Note: the PDK is modified. The flow below ran on ASAP7 with modified .lib files, in which the cells' delays, pin capacitances and power were randomly rescaled. The results are therefore not those of the original ASAP7. The other PDK files (.lef, .gds, wire RC) are unchanged.

<file path="src/rtl/tensorcore_feeder.sv">
// tensorcore_feeder
//   Assembles fp8 A/B and fp16 C operand tiles from a 16-bit valid/ready
//   stream into the tensorcore's parallel operand ports. It pulses in_valid
//   once, waits (bounded by TIMEOUT) for out_valid, and then serializes the
//   4x4 fp16 result onto a 16-bit valid/ready output stream.
//
// Ports
//   clk, rst                 clock, asynchronous active-low reset
//   e5m2mode_in              FP8 format select, captured with operand beat 0
//   s_valid/s_ready/s_data   48-beat operand stream (A: 0-15, B: 16-31, C: 32-47)
//   tc_e5m2mode, tc_in_valid, tc_a, tc_b, tc_c   operands to the tensorcore
//   tc_d, tc_out_valid       result from the tensorcore
//   m_valid/m_ready/m_data/m_last   16-beat result stream, row-major
//   busy                     high outside LOAD
//   timeout_err, err_clr     sticky timeout flag and its synchronous clear
module tensorcore_feeder #(
  parameter logic [15:0] TIMEOUT = 16'd255
) (
  input  logic                    clk,
  input  logic                    rst,
  input  logic                    e5m2mode_in,
  input  logic                    s_valid,
  output logic                    s_ready,
  input  logic [15:0]             s_data,
  output logic                    tc_e5m2mode,
  output logic                    tc_in_valid,
  output logic [0:3][0:7][7:0]    tc_a,
  output logic [0:7][0:3][7:0]    tc_b,
  output logic [0:3][0:3][15:0]   tc_c,
  input  logic [0:3][0:3][15:0]   tc_d,
  input  logic                    tc_out_valid,
  output logic                    m_valid,
  input  logic                    m_ready,
  output logic [15:0]             m_data,
  output logic                    m_last,
  output logic                    busy,
  output logic                    timeout_err,
  input  logic                    err_clr
);

  localparam logic [1:0] ST_LOAD  = 2'd0;
  localparam logic [1:0] ST_ISSUE = 2'd1;
  localparam logic [1:0] ST_WAIT  = 2'd2;
  localparam logic [1:0] ST_DRAIN = 2'd3;

  logic [1:0]  state_q, state_d;
  logic [5:0]  beat_q, beat_d;
  logic [15:0] wait_q, wait_d;
  logic [3:0]  r_q, r_d;
  logic        err_q, err_d;
  // Low only until the first edge after reset release, so s_ready stays 0 in reset.
  logic        run_q;

  logic [0:3][0:7][7:0]  a_q;
  logic [0:7][0:3][7:0]  b_q;
  logic [0:3][0:3][15:0] c_q;
  logic [0:3][0:3][15:0] d_q;
  logic                  e5_q;

  logic s_fire, m_fire, timeout_hit;

  assign s_ready     = run_q && (state_q == ST_LOAD);
  assign tc_in_valid = (state_q == ST_ISSUE);
  assign m_valid     = (state_q == ST_DRAIN);
  assign busy        = (state_q != ST_LOAD);
  assign m_data      = d_q[r_q[3:2]][r_q[1:0]];
  assign m_last      = m_valid && (r_q == 4'd15);
  assign timeout_err = err_q;
  assign tc_a        = a_q;
  assign tc_b        = b_q;
  assign tc_c        = c_q;
  assign tc_e5m2mode = e5_q;

  assign s_fire      = s_valid && s_ready;
  assign m_fire      = m_valid && m_ready;
  // out_valid has priority: a result arriving on the timeout cycle is kept.
  assign timeout_hit = (state_q == ST_WAIT) && !tc_out_valid && (wait_q == TIMEOUT);

  always_comb begin
    // NOTE: every next-state signal gets its hold value first so no path leaves it unassigned (no latch).
    state_d = state_q;
    beat_d  = beat_q;
    wait_d  = wait_q;
    r_d     = r_q;
    unique case (state_q)
      ST_LOAD: begin
        if (s_fire) begin
          if (beat_q == 6'd47) begin
            beat_d  = 6'd0;
            state_d = ST_ISSUE;
          end else begin
            beat_d = beat_q + 6'd1;
          end
        end
      end
      ST_ISSUE: begin
        wait_d  = 16'd0;
        state_d = ST_WAIT;
      end
      ST_WAIT: begin
        if (tc_out_valid) begin
          r_d     = 4'd0;
          state_d = ST_DRAIN;
        end else if (timeout_hit) begin
          state_d = ST_LOAD;
        end else begin
          wait_d = wait_q + 16'd1;
        end
      end
      default: begin
        if (m_fire) begin
          r_d = r_q + 4'd1;
          if (r_q == 4'd15) state_d = ST_LOAD;
        end
      end
    endcase
    // A timeout on the same edge as err_clr leaves the flag set.
    if (timeout_hit)  err_d = 1'b1;
    else if (err_clr) err_d = 1'b0;
    else              err_d = err_q;
  end

  always_ff @(posedge clk or negedge rst) begin
    if (!rst) begin
      state_q <= ST_LOAD;
      beat_q  <= 6'd0;
      wait_q  <= 16'd0;
      r_q     <= 4'd0;
      err_q   <= 1'b0;
      run_q   <= 1'b0;
    end else begin
      // NOTE: sequential state uses non-blocking assignments so all registers update together at the edge.
      state_q <= state_d;
      beat_q  <= beat_d;
      wait_q  <= wait_d;
      r_q     <= r_d;
      err_q   <= err_d;
      run_q   <= 1'b1;
    end
  end

  // Operand registers are written only in LOAD, so they stay put through
  // ISSUE and WAIT while the tensorcore still reads c late in its pipeline.
  always_ff @(posedge clk or negedge rst) begin
    if (!rst) begin
      // NOTE: these tile registers are reset because the port values must read zero in reset.
      a_q  <= '0;
      b_q  <= '0;
      c_q  <= '0;
      d_q  <= '0;
      e5_q <= 1'b0;
    end else begin
      if (s_fire) begin
        case (beat_q[5:4])
          2'b00: begin
            a_q[beat_q[3:2]][{beat_q[1:0], 1'b0}] <= s_data[7:0];
            a_q[beat_q[3:2]][{beat_q[1:0], 1'b1}] <= s_data[15:8];
          end
          2'b01: begin
            b_q[beat_q[3:1]][{beat_q[0], 1'b0}] <= s_data[7:0];
            b_q[beat_q[3:1]][{beat_q[0], 1'b1}] <= s_data[15:8];
          end
          default: c_q[beat_q[3:2]][beat_q[1:0]] <= s_data;
        endcase
        if (beat_q == 6'd0) e5_q <= e5m2mode_in;
      end
      if ((state_q == ST_WAIT) && tc_out_valid) d_q <= tc_d;
    end
  end

endmodule

</file>
<file path="config.mk">
export PLATFORM = asap7
export DESIGN_NAME = tensorcore_feeder
export DESIGN_NICKNAME = d
export VERILOG_FILES = /design/src/rtl/tensorcore_feeder.sv
export SDC_FILE = /design/constraint.sdc
export NUM_CORES = 1
export LEC_CHECK = 0
export ABC_CLOCK_PERIOD_IN_PS = 580
export BUFFER_PORTS_ARGS = -buffer_cell BUFx4_ASAP7_75t_R
export CORE_ASPECT_RATIO = 1.1
export CORE_MARGIN = 0.5
export CORE_UTILIZATION = 56
export CORNER = WC
export DETAILED_ROUTE_END_ITERATION = 16
export PLACE_DENSITY_LB_ADDON = 0.1
export SYNTH_ARGS = -nofsm -noshare
export SYNTH_HDL_FRONTEND = slang
export SYNTH_SLANG_ARGS = --single-unit
export WC_NLDM_LIB_FILES = /design/modified/asap7sc7p5t_AO_RVT_SS_nldm_211120.lib /design/modified/asap7sc7p5t_INVBUF_RVT_SS_nldm_220122.lib /design/modified/asap7sc7p5t_OA_RVT_SS_nldm_211120.lib /design/modified/asap7sc7p5t_SIMPLE_RVT_SS_nldm_211120.lib /design/modified/asap7sc7p5t_SEQ_RVT_SS_nldm_220123.lib
</file>
<file path="constraint.sdc">
# times in ps, capacitances in fF
create_clock -name clk -period 580 [get_ports clk]
set_input_delay 116 -clock clk [delete_from_list [all_inputs] [get_ports clk]]
set_output_delay 116 -clock clk [all_outputs]
set_load 1 [all_outputs]
</file>
<file path="asap7_excerpts/config.mk">
# Some lines of asap7/config.mk
# The design's config.mk overrides what is set with ?=.
export DONT_USE_CELLS          = *x1p*_ASAP7* *xp*_ASAP7*
export DONT_USE_CELLS          += SDF* ICG*
export MIN_ROUTING_LAYER       ?= M2
export MIN_CLK_ROUTING_LAYER   ?= M4
export MAX_ROUTING_LAYER       ?= M7
</file>
<file path="asap7_excerpts/tech.lef">
# Some lines of asap7/lef/asap7_tech_1x_201209.lef
LAYER M1
  TYPE ROUTING ;
  DIRECTION VERTICAL ;
  PITCH 0.036 ;
  WIDTH 0.018 ;
END M1
LAYER M2
  TYPE ROUTING ;
  DIRECTION HORIZONTAL ;
  WIDTH 0.018 ;
  PITCH 0.045 0.036 ;
END M2
LAYER M3
  TYPE ROUTING ;
  DIRECTION VERTICAL ;
  PITCH 0.036 ;
  WIDTH 0.018 ;
END M3
LAYER M4
  TYPE ROUTING ;
  DIRECTION HORIZONTAL ;
  PITCH 0.048 ;
  WIDTH 0.024 ;
END M4
LAYER M5
  TYPE ROUTING ;
  DIRECTION VERTICAL ;
  PITCH 0.048 ;
  WIDTH 0.024 ;
END M5
LAYER M6
  TYPE ROUTING ;
  DIRECTION HORIZONTAL ;
  PITCH 0.064 ;
  WIDTH 0.032 ;
END M6
LAYER M7
  TYPE ROUTING ;
  DIRECTION VERTICAL ;
  PITCH 0.064 ;
  WIDTH 0.032 ;
  TYPE ROUTING ;
  DIRECTION VERTICAL ;
END M7
# Some lines of asap7/lef/asap7sc7p5t_28_R_1x_220121a.lef
SITE asap7sc7p5t
  CLASS CORE ;
  SIZE 0.054 BY 0.270 ;
END asap7sc7p5t
</file>
<file path="asap7_excerpts/setRC.tcl">
# Some lines of asap7/setRC.tcl
# kohm/um and fF/um, for estimates until the routed wires are extracted.
set_layer_rc -layer M2 -resistance 4.62311E-02 -capacitance 1.84542E-01
set_layer_rc -layer M3 -resistance 3.63251E-02 -capacitance 1.53955E-01
set_layer_rc -layer M4 -resistance 2.03083E-02 -capacitance 1.89434E-01
set_layer_rc -layer M5 -resistance 1.93005E-02 -capacitance 1.71593E-01
set_layer_rc -layer M6 -resistance 1.18619E-02 -capacitance 1.76146E-01
set_layer_rc -layer M7 -resistance 1.25311E-02 -capacitance 1.47030E-01
set_wire_rc -signal -resistance 3.23151E-02 -capacitance 1.73323E-01
set_wire_rc -clock -resistance 5.13971E-02 -capacitance 1.44549E-01
</file>
<file path="asap7_excerpts/modified/cells.lib">
/* Modified .lib (not the original ASAP7 values) */
/* An excerpt, not the whole library; the values are the modified ones that the flow read. It holds,
   for a selection of cell families, the type with the most total area after synthesis (run 1). Some
   cells of the worst setup path after synthesis (run 1) are included. Some of that path's arcs have
   their delay table, with only the index points near the path's slews and loads. The other tables
   are samples, cut to their first index points. Units and nominal conditions, the same in each
   file, are given once. Other cells, attributes and tables are omitted. */
/* /design/modified/asap7sc7p5t_AO_RVT_SS_nldm_211120.lib (modified) */
library (asap7sc7p5t_AO_RVT_SS_nldm_211120) {
  delay_model : table_lookup;
  capacitive_load_unit (1,ff);
  leakage_power_unit : "1pW";
  time_unit : "1ps";
  voltage_unit : "1V";
  input_threshold_pct_fall : 50;
  input_threshold_pct_rise : 50;
  nom_voltage : 0.63;
  output_threshold_pct_fall : 50;
  output_threshold_pct_rise : 50;
  slew_lower_threshold_pct_fall : 10;
  slew_lower_threshold_pct_rise : 10;
  slew_upper_threshold_pct_fall : 90;
  slew_upper_threshold_pct_rise : 90;
  lu_table_template (delay_template_7x7_x1) {
    variable_1 : input_net_transition;
    variable_2 : total_output_net_capacitance;
  }
  power_lut_template (power_template_7x7_x1) {
    variable_1 : input_transition_time;
    variable_2 : total_output_net_capacitance;
  }
  cell (AO21x1_ASAP7_75t_R) {
    area : 0.08748;
    leakage_power () {
      value : 1723.22;
    }
    pin (Y) {
      direction : output;
      function : "(A1 * A2) + (B)";
      max_capacitance : 46.08;
      timing () {
        related_pin : "A2";
        timing_sense : positive_unate;
        timing_type : combinational;
        cell_fall (delay_template_7x7_x1) {
          index_1 ("10, 20, 40");
          index_2 ("0.72, 1.44");
          values ( \
            "24.1489, 27.8633", \
            "26.4881, 30.1938", \
            "31.1463, 34.8029" \
          );
        }
      }
      internal_power () {
        related_pin : "B";
        when : "(!A1 * !A2)";
        rise_power (power_template_7x7_x1) {
          index_1 ("5, 10, 20");
          index_2 ("0.72, 1.44");
          values ( \
            "0.0792647, 0.081865", \
            "0.0769687, 0.0796695", \
            "0.0727472, 0.0751369" \
          );
        }
      }
    }
    pin (A1) {
      direction : input;
      capacitance : 0.45791;
    }
    pin (A2) {
      direction : input;
      capacitance : 0.470144;
    }
    pin (B) {
      direction : input;
      capacitance : 0.470935;
    }
  }
}
/* /design/modified/asap7sc7p5t_INVBUF_RVT_SS_nldm_220122.lib (modified) */
library (asap7sc7p5t_INVBUF_RVT_SS_nldm_211120) {
  lu_table_template (delay_template_7x7_x1) {
    variable_1 : input_net_transition;
    variable_2 : total_output_net_capacitance;
  }
  cell (BUFx2_ASAP7_75t_R) {
    area : 0.0729;
    leakage_power () {
      value : 3375.76;
    }
    pin (Y) {
      direction : output;
      function : "A";
      max_capacitance : 92.16;
    }
    pin (A) {
      direction : input;
      capacitance : 0.47611;
    }
  }
  cell (BUFx3_ASAP7_75t_R) {
    area : 0.08748;
    pin (Y) {
      direction : output;
      function : "A";
      max_capacitance : 92.16;
      timing () {
        related_pin : "A";
        timing_sense : positive_unate;
        timing_type : combinational;
        cell_rise (delay_template_7x7_x1) {
          index_1 ("20, 40, 80");
          index_2 ("2.88, 5.76, 11.52");
          values ( \
            "29.642, 36.069, 48.2117", \
            "36.1206, 42.5187, 54.6527", \
            "45.5839, 52.151, 64.3778" \
          );
        }
      }
    }
    pin (A) {
      direction : input;
      capacitance : 0.552445;
    }
  }
  cell (BUFx4f_ASAP7_75t_R) {
    area : 0.11664;
    pin (Y) {
      direction : output;
      function : "A";
      max_capacitance : 184.32;
      timing () {
        related_pin : "A";
        timing_sense : positive_unate;
        timing_type : combinational;
        cell_rise (delay_template_7x7_x1) {
          index_1 ("20, 40, 80, 160");
          index_2 ("2.88, 5.76, 11.52");
          values ( \
            "27.6087, 32.6412, 41.8407", \
            "34.0265, 39.0583, 48.248", \
            "43.1835, 48.3804, 57.7087", \
            "56.0799, 61.5685, 71.0625" \
          );
        }
      }
    }
    pin (A) {
      direction : input;
      capacitance : 0.891695;
    }
  }
  cell (INVx1_ASAP7_75t_R) {
    area : 0.04374;
    leakage_power () {
      value : 707.158;
    }
    pin (Y) {
      direction : output;
      function : "!A";
      max_capacitance : 46.08;
      timing () {
        related_pin : "A";
        timing_sense : negative_unate;
        timing_type : combinational;
        cell_rise (delay_template_7x7_x1) {
          index_1 ("5, 10");
          index_2 ("0.72, 1.44, 2.88");
          values ( \
            "9.73731, 14.3308, 23.4011", \
            "11.4714, 16.0966, 25.1773" \
          );
        }
      }
    }
    pin (A) {
      direction : input;
      capacitance : 0.405136;
    }
  }
}
/* /design/modified/asap7sc7p5t_OA_RVT_SS_nldm_211120.lib (modified) */
library (asap7sc7p5t_OA_RVT_SS_nldm_211120) {
  lu_table_template (delay_template_7x7_x1) {
    variable_1 : input_net_transition;
    variable_2 : total_output_net_capacitance;
  }
  cell (OA211x2_ASAP7_75t_R) {
    area : 0.11664;
    leakage_power () {
      value : 3501.76;
    }
    pin (Y) {
      direction : output;
      function : "(A1 * B * C) + (A2 * B * C)";
      max_capacitance : 92.16;
    }
    pin (A1) {
      direction : input;
      capacitance : 0.438942;
    }
    pin (A2) {
      direction : input;
      capacitance : 0.466961;
    }
    pin (B) {
      direction : input;
      capacitance : 0.353994;
    }
    pin (C) {
      direction : input;
      capacitance : 0.363901;
    }
  }
  cell (OA21x2_ASAP7_75t_R) {
    area : 0.10206;
    pin (Y) {
      direction : output;
      function : "(A1 * B) + (A2 * B)";
      max_capacitance : 92.16;
      timing () {
        related_pin : "A2";
        timing_sense : positive_unate;
        timing_type : combinational;
        cell_fall (delay_template_7x7_x1) {
          index_1 ("10, 20, 40");
          index_2 ("1.44, 2.88");
          values ( \
            "36.011, 41.0935", \
            "38.6373, 43.7245", \
            "44.5912, 49.6529" \
          );
        }
      }
    }
    pin (A1) {
      direction : input;
      capacitance : 0.497615;
    }
    pin (A2) {
      direction : input;
      capacitance : 0.526636;
    }
    pin (B) {
      direction : input;
      capacitance : 0.51566;
    }
  }
  cell (OAI21x1_ASAP7_75t_R) {
    area : 0.11664;
    pin (Y) {
      direction : output;
      function : "(!A1 * !A2) + (!B)";
      max_capacitance : 46.08;
      timing () {
        related_pin : "A1";
        timing_sense : negative_unate;
        timing_type : combinational;
        cell_fall (delay_template_7x7_x1) {
          index_1 ("20, 40");
          index_2 ("0.72, 1.44");
          values ( \
            "13.8381, 17.2036", \
            "17.2215, 21.2058" \
          );
        }
      }
    }
    pin (A1) {
      direction : input;
      capacitance : 0.997393;
    }
    pin (A2) {
      direction : input;
      capacitance : 0.848136;
    }
    pin (B) {
      direction : input;
      capacitance : 1.13253;
    }
  }
}
/* /design/modified/asap7sc7p5t_SIMPLE_RVT_SS_nldm_211120.lib (modified) */
library (asap7sc7p5t_SIMPLE_RVT_SS_nldm_211120) {
  lu_table_template (delay_template_7x7_x1) {
    variable_1 : input_net_transition;
    variable_2 : total_output_net_capacitance;
  }
  power_lut_template (power_template_7x7_x1) {
    variable_1 : input_transition_time;
    variable_2 : total_output_net_capacitance;
  }
  cell (AND2x2_ASAP7_75t_R) {
    area : 0.08748;
    leakage_power () {
      value : 2845.66;
    }
    pin (Y) {
      direction : output;
      function : "(A * B)";
      max_capacitance : 92.16;
      timing () {
        related_pin : "A";
        timing_sense : positive_unate;
        timing_type : combinational;
        cell_rise (delay_template_7x7_x1) {
          index_1 ("5, 10");
          index_2 ("1.44, 2.88, 5.76");
          values ( \
            "20.3988, 24.4889, 31.693", \
            "21.4267, 25.5149, 32.7239" \
          );
        }
      }
    }
    pin (A) {
      direction : input;
      capacitance : 0.465396;
    }
    pin (B) {
      direction : input;
      capacitance : 0.510004;
    }
  }
  cell (NAND2x1_ASAP7_75t_R) {
    area : 0.08748;
    leakage_power () {
      value : 1050.5;
    }
    pin (Y) {
      direction : output;
      function : "(!A) + (!B)";
      max_capacitance : 46.08;
      timing () {
        related_pin : "A";
        timing_sense : negative_unate;
        timing_type : combinational;
        cell_rise (delay_template_7x7_x1) {
          index_1 ("5, 10, 20");
          index_2 ("0.72, 1.44, 2.88");
          values ( \
            "15.851, 20.8772, 30.7176", \
            "17.5921, 22.6614, 32.5428", \
            "21.3383, 26.3768, 36.2585" \
          );
        }
      }
    }
    pin (A) {
      direction : input;
      capacitance : 0.860156;
    }
    pin (B) {
      direction : input;
      capacitance : 0.859733;
    }
  }
  cell (NOR2x1_ASAP7_75t_R) {
    area : 0.08748;
    leakage_power () {
      value : 1812.39;
    }
    pin (Y) {
      direction : output;
      function : "(!A * !B)";
      max_capacitance : 46.08;
      timing () {
        related_pin : "A";
        timing_sense : negative_unate;
        timing_type : combinational;
        cell_rise (delay_template_7x7_x1) {
          index_1 ("5, 10, 20");
          index_2 ("0.72, 1.44");
          values ( \
            "12.4108, 16.5494", \
            "13.8634, 18.0326", \
            "16.378, 20.5784" \
          );
        }
      }
      internal_power () {
        related_pin : "B";
        rise_power (power_template_7x7_x1) {
          index_1 ("5, 10, 20");
          index_2 ("0.72, 1.44");
          values ( \
            "0.152204, 0.154419", \
            "0.148123, 0.15078", \
            "0.144831, 0.146992" \
          );
        }
      }
    }
    pin (A) {
      direction : input;
      capacitance : 0.846185;
    }
    pin (B) {
      direction : input;
      capacitance : 0.860089;
    }
  }
  cell (OR3x1_ASAP7_75t_R) {
    area : 0.08748;
    leakage_power () {
      value : 1225.77;
    }
    pin (Y) {
      direction : output;
      function : "(A) + (B) + (C)";
      max_capacitance : 46.08;
      timing () {
        related_pin : "A";
        timing_sense : positive_unate;
        timing_type : combinational;
        cell_rise (delay_template_7x7_x1) {
          index_1 ("5, 10");
          index_2 ("0.72, 1.44, 2.88");
          values ( \
            "14.4381, 18.0958, 25.1047", \
            "15.747, 19.4227, 26.4646" \
          );
        }
      }
    }
    pin (A) {
      direction : input;
      capacitance : 0.411884;
    }
    pin (B) {
      direction : input;
      capacitance : 0.383177;
    }
    pin (C) {
      direction : input;
      capacitance : 0.383568;
    }
  }
  cell (TIEHIx1_ASAP7_75t_R) {
    area : 0.04374;
    leakage_power () {
      value : 1.51222;
    }
    pin (H) {
      direction : output;
      function : "1";
    }
  }
  cell (XNOR2x2_ASAP7_75t_R) {
    area : 0.16038;
    leakage_power () {
      value : 3903.15;
    }
    pin (Y) {
      direction : output;
      function : "(A * B) + (!A * !B)";
      max_capacitance : 92.16;
      timing () {
        related_pin : "A";
        timing_sense : positive_unate;
        timing_type : combinational;
        when : "B";
        cell_rise (delay_template_7x7_x1) {
          index_1 ("5, 10");
          index_2 ("1.44, 2.88");
          values ( \
            "31.2591, 37.028", \
            "32.5564, 38.3273" \
          );
        }
      }
    }
    pin (A) {
      direction : input;
      capacitance : 0.811972;
    }
    pin (B) {
      direction : input;
      capacitance : 0.772912;
    }
  }
}
/* /design/modified/asap7sc7p5t_SEQ_RVT_SS_nldm_220123.lib (modified) */
library (asap7sc7p5t_SEQ_RVT_SS_nldm_220123) {
  lu_table_template (delay_template_7x7) {
    variable_1 : input_net_transition;
    variable_2 : total_output_net_capacitance;
  }
  power_lut_template (passive_power_template_7x1) {
    variable_1 : input_transition_time;
  }
  cell (DFFASRHQNx1_ASAP7_75t_R) {
    area : 0.37908;
    leakage_power () {
      value : 3643.99;
    }
    pin (QN) {
      direction : output;
      function : "IQN";
      max_capacitance : 46.08;
      timing () {
        related_pin : "CLK";
        timing_sense : non_unate;
        timing_type : rising_edge;
        cell_rise (delay_template_7x7) {
          index_1 ("5, 10, 20");
          index_2 ("0.72, 1.44");
          values ( \
            "72.3947, 80.2002", \
            "74.163, 81.9827", \
            "77.7325, 85.5597" \
          );
        }
      }
    }
    pin (CLK) {
      direction : input;
      capacitance : 0.425302;
      internal_power () {
        when : "(!D * !RESETN * !SETN * !QN)";
        rise_power (passive_power_template_7x1) {
          index_1 ("5, 10, 20");
          values ( \
            "0.203777, 0.202268, 0.199878" \
          );
        }
      }
    }
    pin (D) {
      direction : input;
      capacitance : 0.517255;
    }
    pin (RESETN) {
      direction : input;
      capacitance : 0.689944;
    }
    pin (SETN) {
      direction : input;
      capacitance : 1.00588;
    }
    ff (IQN,IQNN) {
      clear : "!SETN";
      clocked_on : "CLK";
      next_state : "!D";
      preset : "!RESETN";
    }
  }
}
</file>
(results with the modified .lib)
* The excerpt's cells in the synthesized netlist (run 1)
Instances and area:
- DFFASRHQNx1 | count 1055, total area 399.929 um2
- AO21x1 | count 1053, total area 92.116 um2
- NOR2x1 | count 863, total area 75.495 um2
- INVx1 | count 908, total area 39.716 um2
- BUFx2 | count 297, total area 21.651 um2
- AND2x2 | count 153, total area 13.384 um2
- OA211x2 | count 113, total area 13.180 um2
- NAND2x1 | count 136, total area 11.897 um2
- BUFx3 | count 63, total area 5.511 um2
- OR3x1 | count 62, total area 5.424 um2
- OA21x2 | count 40, total area 4.082 um2
- OAI21x1 | count 25, total area 2.916 um2
- XNOR2x2 | count 5, total area 0.802 um2
- BUFx4f | count 3, total area 0.350 um2
- TIEHIx1 | count 1, total area 0.044 um2
- types not in the excerpt (20) | count 145, total area 14.959 um2
- all cells | count 4922, total area 701.458 um2

* Worst setup path after synthesis (run 1), arc by arc
OpenSTA, ideal clock, no wires.
Launch: kind register to output, launch clock arrival 0.0 ps
Arc by arc:
- DFFASRHQNx1 | pins CLK->QN, transitions rise->rise, input slew 0.0 ps, fanout 1, load capacitance 0.55 fF, arc delay 68.8 ps
- BUFx3 | pins A->Y, transitions rise->rise, input slew 26.1 ps, fanout 8, load capacitance 3.81 fF, arc delay 33.7 ps
- BUFx3 | pins A->Y, transitions rise->rise, input slew 23.7 ps, fanout 10, load capacitance 4.84 fF, arc delay 35.2 ps
- BUFx3 | pins A->Y, transitions rise->rise, input slew 28.1 ps, fanout 10, load capacitance 8.63 fF, arc delay 44.7 ps
- BUFx4f | pins A->Y, transitions rise->rise, input slew 45.0 ps, fanout 10, load capacitance 8.59 fF, arc delay 44.7 ps
- BUFx4f | pins A->Y, transitions rise->rise, input slew 35.3 ps, fanout 10, load capacitance 9.55 fF, arc delay 43.6 ps
- OAI21x1 | pins A1->Y, transitions rise->fall, input slew 38.3 ps, fanout 1, load capacitance 0.53 fF, arc delay 15.9 ps
- OA21x2 | pins A2->Y, transitions fall->fall, input slew 27.1 ps, fanout 1, load capacitance 0.47 fF, arc delay 37.3 ps
- AO21x1 | pins A2->Y, transitions fall->fall, input slew 12.6 ps, fanout 1, load capacitance 1.00 fF, arc delay 26.2 ps
At the end point: arrival time 350.2 ps, data required time 464.0 ps, path slack 113.8 ps

(results with the modified .lib)
==> results of run 1 <==
## state kept, by name (all words and copies together), names as in the netlist, 2 cells and up
name and flops:
tc_c 256, wait_q 16, d_q 256, r_q 4
beat_q 6, tc_b 256, tc_a 256, state_q 2
## area by class of cell
class,count,area share [%]
Tap cell,343,1.12
Clock inverter,34,0.353
Clock buffer,71,2.30
Multi-Input combinational cell,2590,26.2
Timing Repair Buffer,1366,15.5
Inverter,909,4.48
Tie cell,1056,5.18
Sequential cell,1055,44.8
## cell usage after synthesis, drive strengths merged
cell type	instances
AND2	153
AND3	52
AND4	53
AND5	6
AO21	1054
AO22	1
AO221	1
AO32	4
AOI21	3
BUF	367
DFFASRHQN	1055
INV	909
NAND2	136
NAND3	2
NOR2	863
NOR3	1
OA21	40
OA211	113
OA31	1
OAI21	25
OAI22	2
OR2	4
OR3	62
OR4	6
OR5	2
TIEHI	1
XNOR2	6
## cells by family after synthesis
family	synth area share, %
xor gates and xnor gates	0.139
buffers and inverters	9.68
DFF	57.0
and+or+nand+nor	16.9
AOI/OAI and AO/OA	16.3
other	0.00624
## layer usage
metal  part of all wire [%]  GRT usage (%)
M2                       29           41.2
M3                       49           36.6
M4                       18           6.42
M5                      4.0           3.81
M6                    0.040              0
M7                   0.0050              0
## through the flow
| stage | total power [uW] | hold WS (ps) | worst slack [ps] |
|---|---|---|---|
| after floorplan | 3980 | 73.2 | 114 |
| after global placement | 4910 | 77.6 | 53.5 |
| after detailed placement | 4930 | 78.2 | 52.9 |
| after CTS | 6260 | 0.340 | -69.3 |
| after global routing | 6460 | -0.241 | -85.6 |
| final | 6300 | 12.8 | -67.1 |
## worst register-to-register path, stage by stage, from the launching register on
cell,delay [ps]
DFFASRHQNx1,117
OR5x1,74
OR4x2,81
OAI21x1,69
BUFx3,60
OA211x2,44
OR3x1,17
## power breakdown
part           internal, uW  leakage (uW)  switching, uW
logic                  1440          9.29           1020
clock network           735         0.833            572
registers              2220          2.68            305
total                  4390          12.8           1900
## repair_timing
action | in CTS | in global routing
setup buffers | 6 | 0
pin swaps | 1 | 1
endpoints found under the setup margin | 18 | 18
hold buffers | 134 | 11
resized for setup | 67 | 20
endpoints found under the hold margin | 172 | 11
cloned | 9 | 4
## cell usage in the layout, fill, tap and decap left out, drive strengths merged
cell	instances
AND2	153
AND3	52
AND4	53
AND5	6
AO21	1054
AO22	1
AO221	1
AO32	4
AOI21	3
BUF	1437
CKINVDC	3
DFFASRHQN	1055
INV	940
NAND2	136
NAND3	2
NOR2	863
NOR3	1
OA21	40
OA211	113
OA31	1
OAI21	25
OAI22	2
OR2	4
OR3	62
OR4	6
OR5	2
TIEHI	1056
XNOR2	6
## worst paths after layout
kind,slack (ps),cells past startpoint,endpoint
min in group asynchronous,26,3,d_q[35]
max in group asynchronous,353,5,tc_a[110]
setup reg to reg,78,6,wait_q[14]
setup / recovery,-67,8,m_data[3]
hold / removal,13,2,d_q[58]
hold reg to reg,78,1,timeout_err
==> run metrics, run 1 <==
status finished, violations left; failing checks setup timing; largest net degree at the start of global routing 88; top cell type's share of synthesized area 57.0%; minimum clock period 647 ps; vias in the first global route 45400; Root Buffer BUFx8; via count 53200; diode count 0; Syn-to-layout area delta 27.2%; fin util 71.6%; port bufs 1069; reg2reg start wait_q[1]; die width 34.7 um; area leader, netlist DFFASRHQNx1; design area 892 um^2; crit-path leading delay family buffers and inverters; Max Buffers Root-to-Sink 3; number of buffers and inverters on the critical path 3; placed cell areas 853 um^2; VDD IR max 0.00356 V; Fin. Hold Viols 0; RSZ-0062 raised after global routing true; clock-pin slew on the worst setup and hold paths 24 ps; M3 routed WL 9.94 mm; worst-margin pin slew 246 ps; max cap viols 0; Initial Util 56.3%; pins over their slew limit 0; Via-to-Cell Ratio 7.17; num rows 137; sequential share of the synthesized area 57.0%; yosys warns 1; CP required 464 ps; main area contributors after synthesis DFFASRHQNx1 (57%), AO21x1 (13%), NOR2x1 (11%); Post-Syn Area 701 um^2; Critical path origin r_q[3]; overall routing resource usage 17.8%; Worst Skew 16.4 ps; startpoint types flip-flop; grt ovf 0; crit-path max FO 24; PwrDens 7070 mW/mm^2; final setup fails 17; fin nets 7314; Setup TNS Final -1004 ps; Die Y-Extent 38.1 um; DRC viols 0; die area 0.00132 mm^2; first-pass GRT wire length 28.6 mm; WL M2 5.86 mm; Setup crit end kind output port; gp weighted congestion 0.611; Max Fclk 1550 MHz; Cell Chain, Critical Path BUFx6f -> BUFx12f -> NAND2x1 -> OA211x2 -> OR3x1 -> AND3x1 -> AO21x1 -> BUFx4; Iteration-0 DRC Markers 1828; antenna viol nets, final 0; WL per Instance 2.72 um; Yosys cell types 35; critical path class reg2out; CP max stage delay 90 ps; footprint of the multi-input gates 234 um^2; M4 routed WL 3.57 mm; final setup margin -67.1 ps; Post-Route WL 20.2 mm; core area 0.00125 mm^2; final non-filler cell total 7424; crit path max-delay cell type DFFASRHQNx1; fill cell count 6367; P_leak 12.8 uW; CTS sink cnt 1055; DR pass1 iterations 5; synthesized flop and latch total 1055; part of the cycle the worst path needs 112%; Max-slew headroom 23.0%; I/O pin count 1070; CP arrival 531 ps; Worst-Skew Late Latency 150 ps; dpl cells 7155; H-tree Lvls 2; Avg Inst Size Synth 0.143 um^2; Num CTS Buffers 57; sequential standard cell area 400 um^2; hold_sp tc_d[58]; Hold Crit Class in2reg; Mapped Cells 4922; share of post-route cells with drive strength above 1 25.2%; Detailed Place HPWL 14.4 mm; TritonCTS clock tree done
No activity file was read; power rests on OpenSTA's default activity.
==> run 2: changes to the inputs <==
--- a/config.mk
+++ b/config.mk
@@ -12,7 +12,7 @@
 export CORE_UTILIZATION = 56
 export CORNER = WC
 export DETAILED_ROUTE_END_ITERATION = 16
-export PLACE_DENSITY_LB_ADDON = 0.1
+export PLACE_DENSITY = 0.82
 export SYNTH_ARGS = -nofsm -noshare
 export SYNTH_HDL_FRONTEND = slang
 export SYNTH_SLANG_ARGS = --single-unit
(results with the modified .lib)
==> run 2 against run 1 <==
Compared with the run above:
- the run still ends with setup timing unresolved
- clock skew hardly changed
- non-clock buffer count increased by 11
- die area unchanged
- final area rose by 0.41%
- fmax shrank 0.66%
- register-to-register slack worse by 17 ps
- hold slack improved by 2.9 ps
- critical endpoint is now m_data[15]
==> run metrics, run 2 (same netlist as run 1, synthesis figures left out) <==
failing checks setup timing; Num CTS Buffers 57 (unchanged); pins over their slew limit 0 (unchanged); Via-to-Cell Ratio 7.25 (+1.1%); PwrDens 7100 mW/mm^2 (+0.53%); CP max stage delay 83 ps (-7 ps); hold_sp tc_out_valid; reg2reg start wait_q[1]; Detailed Place HPWL 14.5 mm (+0.51%); Initial Util 56.3% (unchanged); via count 53900 (+1.3%); Root Buffer BUFx8; P_leak 13.0 uW (+1.4%); grt ovf 0 (unchanged); Worst-Skew Late Latency 150 ps (about the same); diode count 0 (unchanged); Die Y-Extent 38.1 um (unchanged); Cell Chain, Critical Path BUFx6f -> BUFx12f -> BUFx12f -> NAND2x1 -> OA211x2 -> OR3x1 -> OA21x2 -> AO21x1 -> BUFx4; RSZ-0062 raised after global routing true; gp weighted congestion 0.608 (-0.51%); die width 34.7 um (unchanged); worst-margin pin slew 251 ps (+4.93 ps); Max-slew headroom 21.5% (-1.5 points); fill cell count 5952 (-6.5%); Internal 4420 uW (+0.69%); num rows 137 (unchanged); final non-filler cell total 7435 (+0.15%); largest net degree at the start of global routing 84 (-4.5%); share of post-route cells with drive strength above 1 25.6% (+0.37 points); core area 0.00125 mm^2 (unchanged); H-tree Lvls 2 (unchanged); VDD IR max 0.00313 V (-12%); minimum clock period 651 ps (+4.31 ps); Max Buffers Root-to-Sink 3 (unchanged); part of the cycle the worst path needs 112% (+0.74 points); WL per Instance 2.75 um (+1.0%); crit path max-delay cell type DFFASRHQNx1; Net Sw Frac 30.3% (+0.17 points); Max Fclk 1540 MHz (-0.66%); Critical path origin r_q[2]; Fin. Hold Viols 0 (unchanged); max cap viols 0 (unchanged); design area 896 um^2 (+0.41%); crit-path max FO 18 (-25%); total power 6360 uW (+0.94%); R2R depth 6 (unchanged); vias in the first global route 46200 (+1.9%); first-pass GRT wire length 29.1 mm (+1.7%); CP arrival 535 ps (+4 ps); Hold Crit Class in2reg; Setup crit end kind output port; antenna viol nets, final 0 (unchanged); Syn-to-layout area delta 27.7%; Worst Skew 16.4 ps (+0.0121 ps); DRC viols 0 (unchanged); port bufs 1069 (unchanged); final setup margin -71.4 ps (-4.31 ps); die area 0.00132 mm^2 (unchanged); placed cell areas 852 um^2 (about the same); CTS sink cnt 1055 (unchanged); Clock Power Share 20.6% (about the same); fin util 71.9% (+0.29 points); Iteration-0 DRC Markers 1768 (-3.3%); startpoint types flip-flop; most frequent cells in the layout BUFx4 (1060), TIEHIx1 (1056), DFFASRHQNx1 (1055), AO21x1 (1053), INVx1 (910); CP required 464 ps (about the same); TritonCTS clock tree done; clock-pin slew on the worst setup and hold paths 25 ps (about the same); Gate power share 39.6% (+0.4 points); P_sw 1930 uW (+1.5%); overall routing resource usage 18.0% (+0.24 points); share of power burned in registers 39.7% (-0.4 points); fin nets 7325 (+0.15%); critical path class reg2out; status finished, violations left; DP Worst Slack 49.3 ps (-3.59 ps); most frequent CP cell BUFx12f; hold path cells 3 (+1); most common cell after layout, fill and taps aside BUFx4; Post-Route WL 20.4 mm (+1.2%); dpl cells 7144 (-0.15%); I/O pin count 1070 (unchanged); DR pass1 iterations 7 (+2); final setup fails 17 (unchanged)
run 2: cell count changes in the layout (fill, tap and decap cells not counted), moves of 3 or more:
cell	before	now
BUFx3	91	77
BUFx4f	13	22
NAND2x2	3	11
BUFx4	1063	1060
BUFx2	145	149
NAND2x1	133	125
BUFx6f	49	61
INVx3	10	15
BUFx12f	12	22
INVx1	920	910
run 2: worst max-delay path, delay by kind of cell (launching register included):
| family | cells | cell delay (ps) |
|---|---|---|
| buf+inv | 4 | 140 |
| compound gates | 3 | 108 |
| flops | 1 | 83 |
| simple gates | 2 | 49 |
run 2: final timing paths:
kind                                to  slack, ps
hold / removal               wait_q[5]         16
min in group asynchronous       d_q[6]         19
hold reg to reg            timeout_err         79
setup / recovery            m_data[15]        -71
setup reg to reg             wait_q[8]         61
max in group asynchronous     tc_b[95]        356
run 2: stage by stage:
step / hold slack, ps / setup TNS, ps
floorplan: 73.2 / 0
global placement: 78.0 / 0
detailed placement: 78.0 / 0
CTS: 0.869 / -1141
global route: 0.439 / -1364
finish: 15.6 / -1052
run 2: final cells by class:
cell class	count	area (um^2)	area share, %
well taps	343	10.0	1.12
multi-input cells	2590	234	26.2
clock inverters	29	2.87	0.321
tie cells	1056	46.2	5.16
repair buffers	1377	141	15.8
flip-flops and latches	1055	400	44.7
clock buffers	76	20.9	2.34
inverters	909	39.9	4.45
run 2: repair_timing:
| action | in CTS | in global routing |
|---|---|---|
| resized for setup | 97 | 27 |
| hold buffers | 143 | 6 |
| pin swaps | 12 | 14 |
| hold endpoints to repair | 188 | 6 |
| setup buffers | 12 | 5 |
| gates cloned | 15 | 6 |
| endpoints found under the setup margin | 18 | 18 |
run 2: metal layers:
| layer | track usage (%) | wire length (um) | vias to the layer above | share of wire, % |
|---|---|---|---|---|
| M5 | 3.91 | 824 | 8 | 4.0 |
| M4 | 8.10 | 4090 | 770 | 20 |
| M3 | 36.9 | 9950 | 5929 | 49 |
| M2 | 40.4 | 5560 | 28800 | 27 |
| M6 | 0 | 3 | 0 | 0.015 |
| M1 | - | - | 18400 | - |
| M7 | 0 | 0 | - | 0 |
run 2: power groups by stage:
stage	logic [uW]	registers (uW)	clock network (uW)
2_1_floorplan	1500	2480	0
3_3_place_gp	2360	2540	0
3_5_place_dp	2390	2550	0
4_1_cts	2480	2520	1300
5_1_grt	2610	2550	1360
6_report	2520	2530	1310
==> run 3: changes to the inputs <==
--- a/config.mk
+++ b/config.mk
@@ -7,7 +7,7 @@
 export LEC_CHECK = 0
 export ABC_CLOCK_PERIOD_IN_PS = 580
 export BUFFER_PORTS_ARGS = -buffer_cell BUFx4_ASAP7_75t_R
-export CORE_ASPECT_RATIO = 1.1
+export CORE_ASPECT_RATIO = 1.2
 export CORE_MARGIN = 0.5
 export CORE_UTILIZATION = 56
 export CORNER = WC
(results with the modified .lib)
==> run 3 against run 2 <==
Compared with the run above:
- the run still ends with setup timing unresolved
- total power increased by 1.3%
- largest power group is now combinational cells
- critical endpoint is now m_data[7]
- die area about the same
- first-iteration DRC count decreased by 18%
- setup slack got worse by 2.1 ps
- final cell count about the same
- critical path type unchanged
==> run metrics, run 3 (same netlist as run 1, synthesis figures left out) <==
Iteration-0 DRC Markers 1450 (-18%); Critical path origin r_q[2]; minimum clock period 654 ps (+2.13 ps); antenna viol nets, final 0 (unchanged); r2r endpoint tc_b[242]; via count 53600 (-0.48%); startpoint types flip-flop; clock-pin slew on the worst setup and hold paths 24 ps (about the same); core area 0.00124 mm^2 (-0.14%); Syn-to-layout area delta 27.8%; Post-Route WL 20.4 mm (-0.29%); final setup margin -73.6 ps (-2.13 ps); Setup crit end kind output port; Num CTS Buffers 56 (-1.8%); M4 routed WL 3.97 mm (-2.9%); most common cell after layout, fill and taps aside TIEHIx1; Max Buffers Root-to-Sink 3 (unchanged); M3 routed WL 9.97 mm (+0.22%); Worst Setup EP m_data[7]; status finished, violations left; CP required 464 ps (about the same); Root Buffer BUFx8; crit-path max FO 8 (-10); port bufs 1069 (unchanged); Max-slew headroom 17.5% (-4.0 points); diode count 0 (unchanged); Worst Skew 19.2 ps (+2.75 ps); PwrDens 7190 mW/mm^2 (+1.2%); WL M2 5.67 mm (+2.0%); Worst-Skew Late Latency 151 ps (about the same); Detailed Place HPWL 14.3 mm (-1.3%); worst-margin pin slew 264 ps (+12.7 ps); overall routing resource usage 17.8% (-0.18 points); critical path class reg2out; Fin. Hold Viols 0 (unchanged); grt ovf 0 (unchanged); largest net degree at the start of global routing 84 (unchanged); VDD IR max 0.00649 V (+110%); reg-to-reg setup timing slack 68 ps (+7 ps); DRC viols 0 (unchanged); RSZ-0062 raised after global routing true; design area 897 um^2 (+0.10%); Initial Util 56.4% (+0.077 points); first-pass GRT wire length 29.0 mm (-0.37%); pins over their slew limit 0 (unchanged); total power 6440 uW (+1.3%); H-tree Lvls 2 (unchanged); most frequent cells in the layout TIEHIx1 (1056), DFFASRHQNx1 (1055), AO21x1 (1053), BUFx4 (1052), INVx1 (911); placed cell areas 852 um^2 (about the same); DR pass1 iterations 4 (-3); die area 0.00132 mm^2 (about the same); Die Y-Extent 39.8 um (+4.3%); WL per Instance 2.74 um (-0.31%); Hold Crit Class in2reg; num rows 143 (+4.4%); CTS sink cnt 1055 (unchanged); Max Fclk 1530 MHz (-0.33%); die width 33.3 um (-4.1%); vias in the first global route 46000 (-0.53%); max layer used M6; max cap viols 0 (unchanged); reg2reg start state_q[1]; P_leak 13.1 uW (+0.48%); gp weighted congestion 0.605 (-0.46%); I/O pin count 1070 (unchanged); TritonCTS clock tree done; part of the cycle the worst path needs 113% (+0.37 points); failing checks setup timing; R2R depth 7 (+1); final setup fails 17 (unchanged); Via-to-Cell Ratio 7.21 (-0.49%); fin nets 7311 (-0.19%); share of post-route cells with drive strength above 1 25.5% (-0.10 points); CP arrival 538 ps (+2 ps)
## run 3: changes by cell type in the layout (fill, tap and decap cells not counted), sizes merged
cell,before,now
INV,935,940
CKINVDC,3,1
BUF,1453,1436
## run 3: worst min-delay path by stage
stage | from | cells after the start | to
2_1_floorplan | timeout_err | 1 | timeout_err
3_3_place_gp | timeout_err | 1 | timeout_err
3_5_place_dp | timeout_err | 1 | timeout_err
4_1_cts | tc_d[55] | 2 | d_q[55]
5_1_grt | tc_d[61] | 2 | d_q[61]
6_report | tc_d[61] | 2 | d_q[61]
## run 3: worst max-delay path, stage by stage (launching register included)
cell,delay (ps)
DFFASRHQNx1,87
BUFx3,34
BUFx12f,28
BUFx12f,32
NAND2x1,16
OA211x2,52
OR3x1,37
OA21x2,30
AO21x1,33
BUFx6f,28
## run 3: final cells by class
cell class / instances / area [um^2]
clock inverter: 32 / 2.90
fill: 5932 / 348
tap: 358 / 10.4
multi-input combinational: 2590 / 235
tie: 1056 / 46.2
inverter: 909 / 39.9
timing repair buffer: 1364 / 140
clock buffer: 72 / 22.2
sequential: 1055 / 400
## run 3: power breakdown
part	internal [uW]	leakage (uW)	switching [uW]
Clock	805	0.911	579
Combinational	1470	9.46	1060
Sequential	2220	2.68	301
## run 3: routing by layer
metal | track usage (%) | up-vias
M7 | 0 | -
M6 | 0 | 0
M5 | 3.37 | 14
M4 | 7.35 | 751
M3 | 36.6 | 5733
M2 | 41.0 | 28800
M1 | - | 18300
## run 3: metrics by stage
stage | util, % | setup TNS (ps) | worst slack, ps | cells | hold slack (ps)
6_report | 72.0 | -1092 | -73.6 | 7436 | 12.5
5_1_grt | 72.0 | -1389 | -89.2 | 7436 | 0.133
4_1_cts | 71.9 | -1169 | -76.1 | 7427 | 0.204
3_5_place_dp | 68.5 | 0 | 28.0 | 7157 | 78.7
3_3_place_gp | 68.5 | 0 | 31.5 | 7157 | 77.2
2_1_floorplan | - | 0 | 114 | 5977 | 73.2
## run 3: what timing repair did
action,CTS,global route
endpoints found under the setup margin,18,18
resized for setup,96,32
endpoints found under the hold margin,171,7
gates cloned,15,1
pin swaps,8,20
setup buffers,14,1
hold buffers,137,7
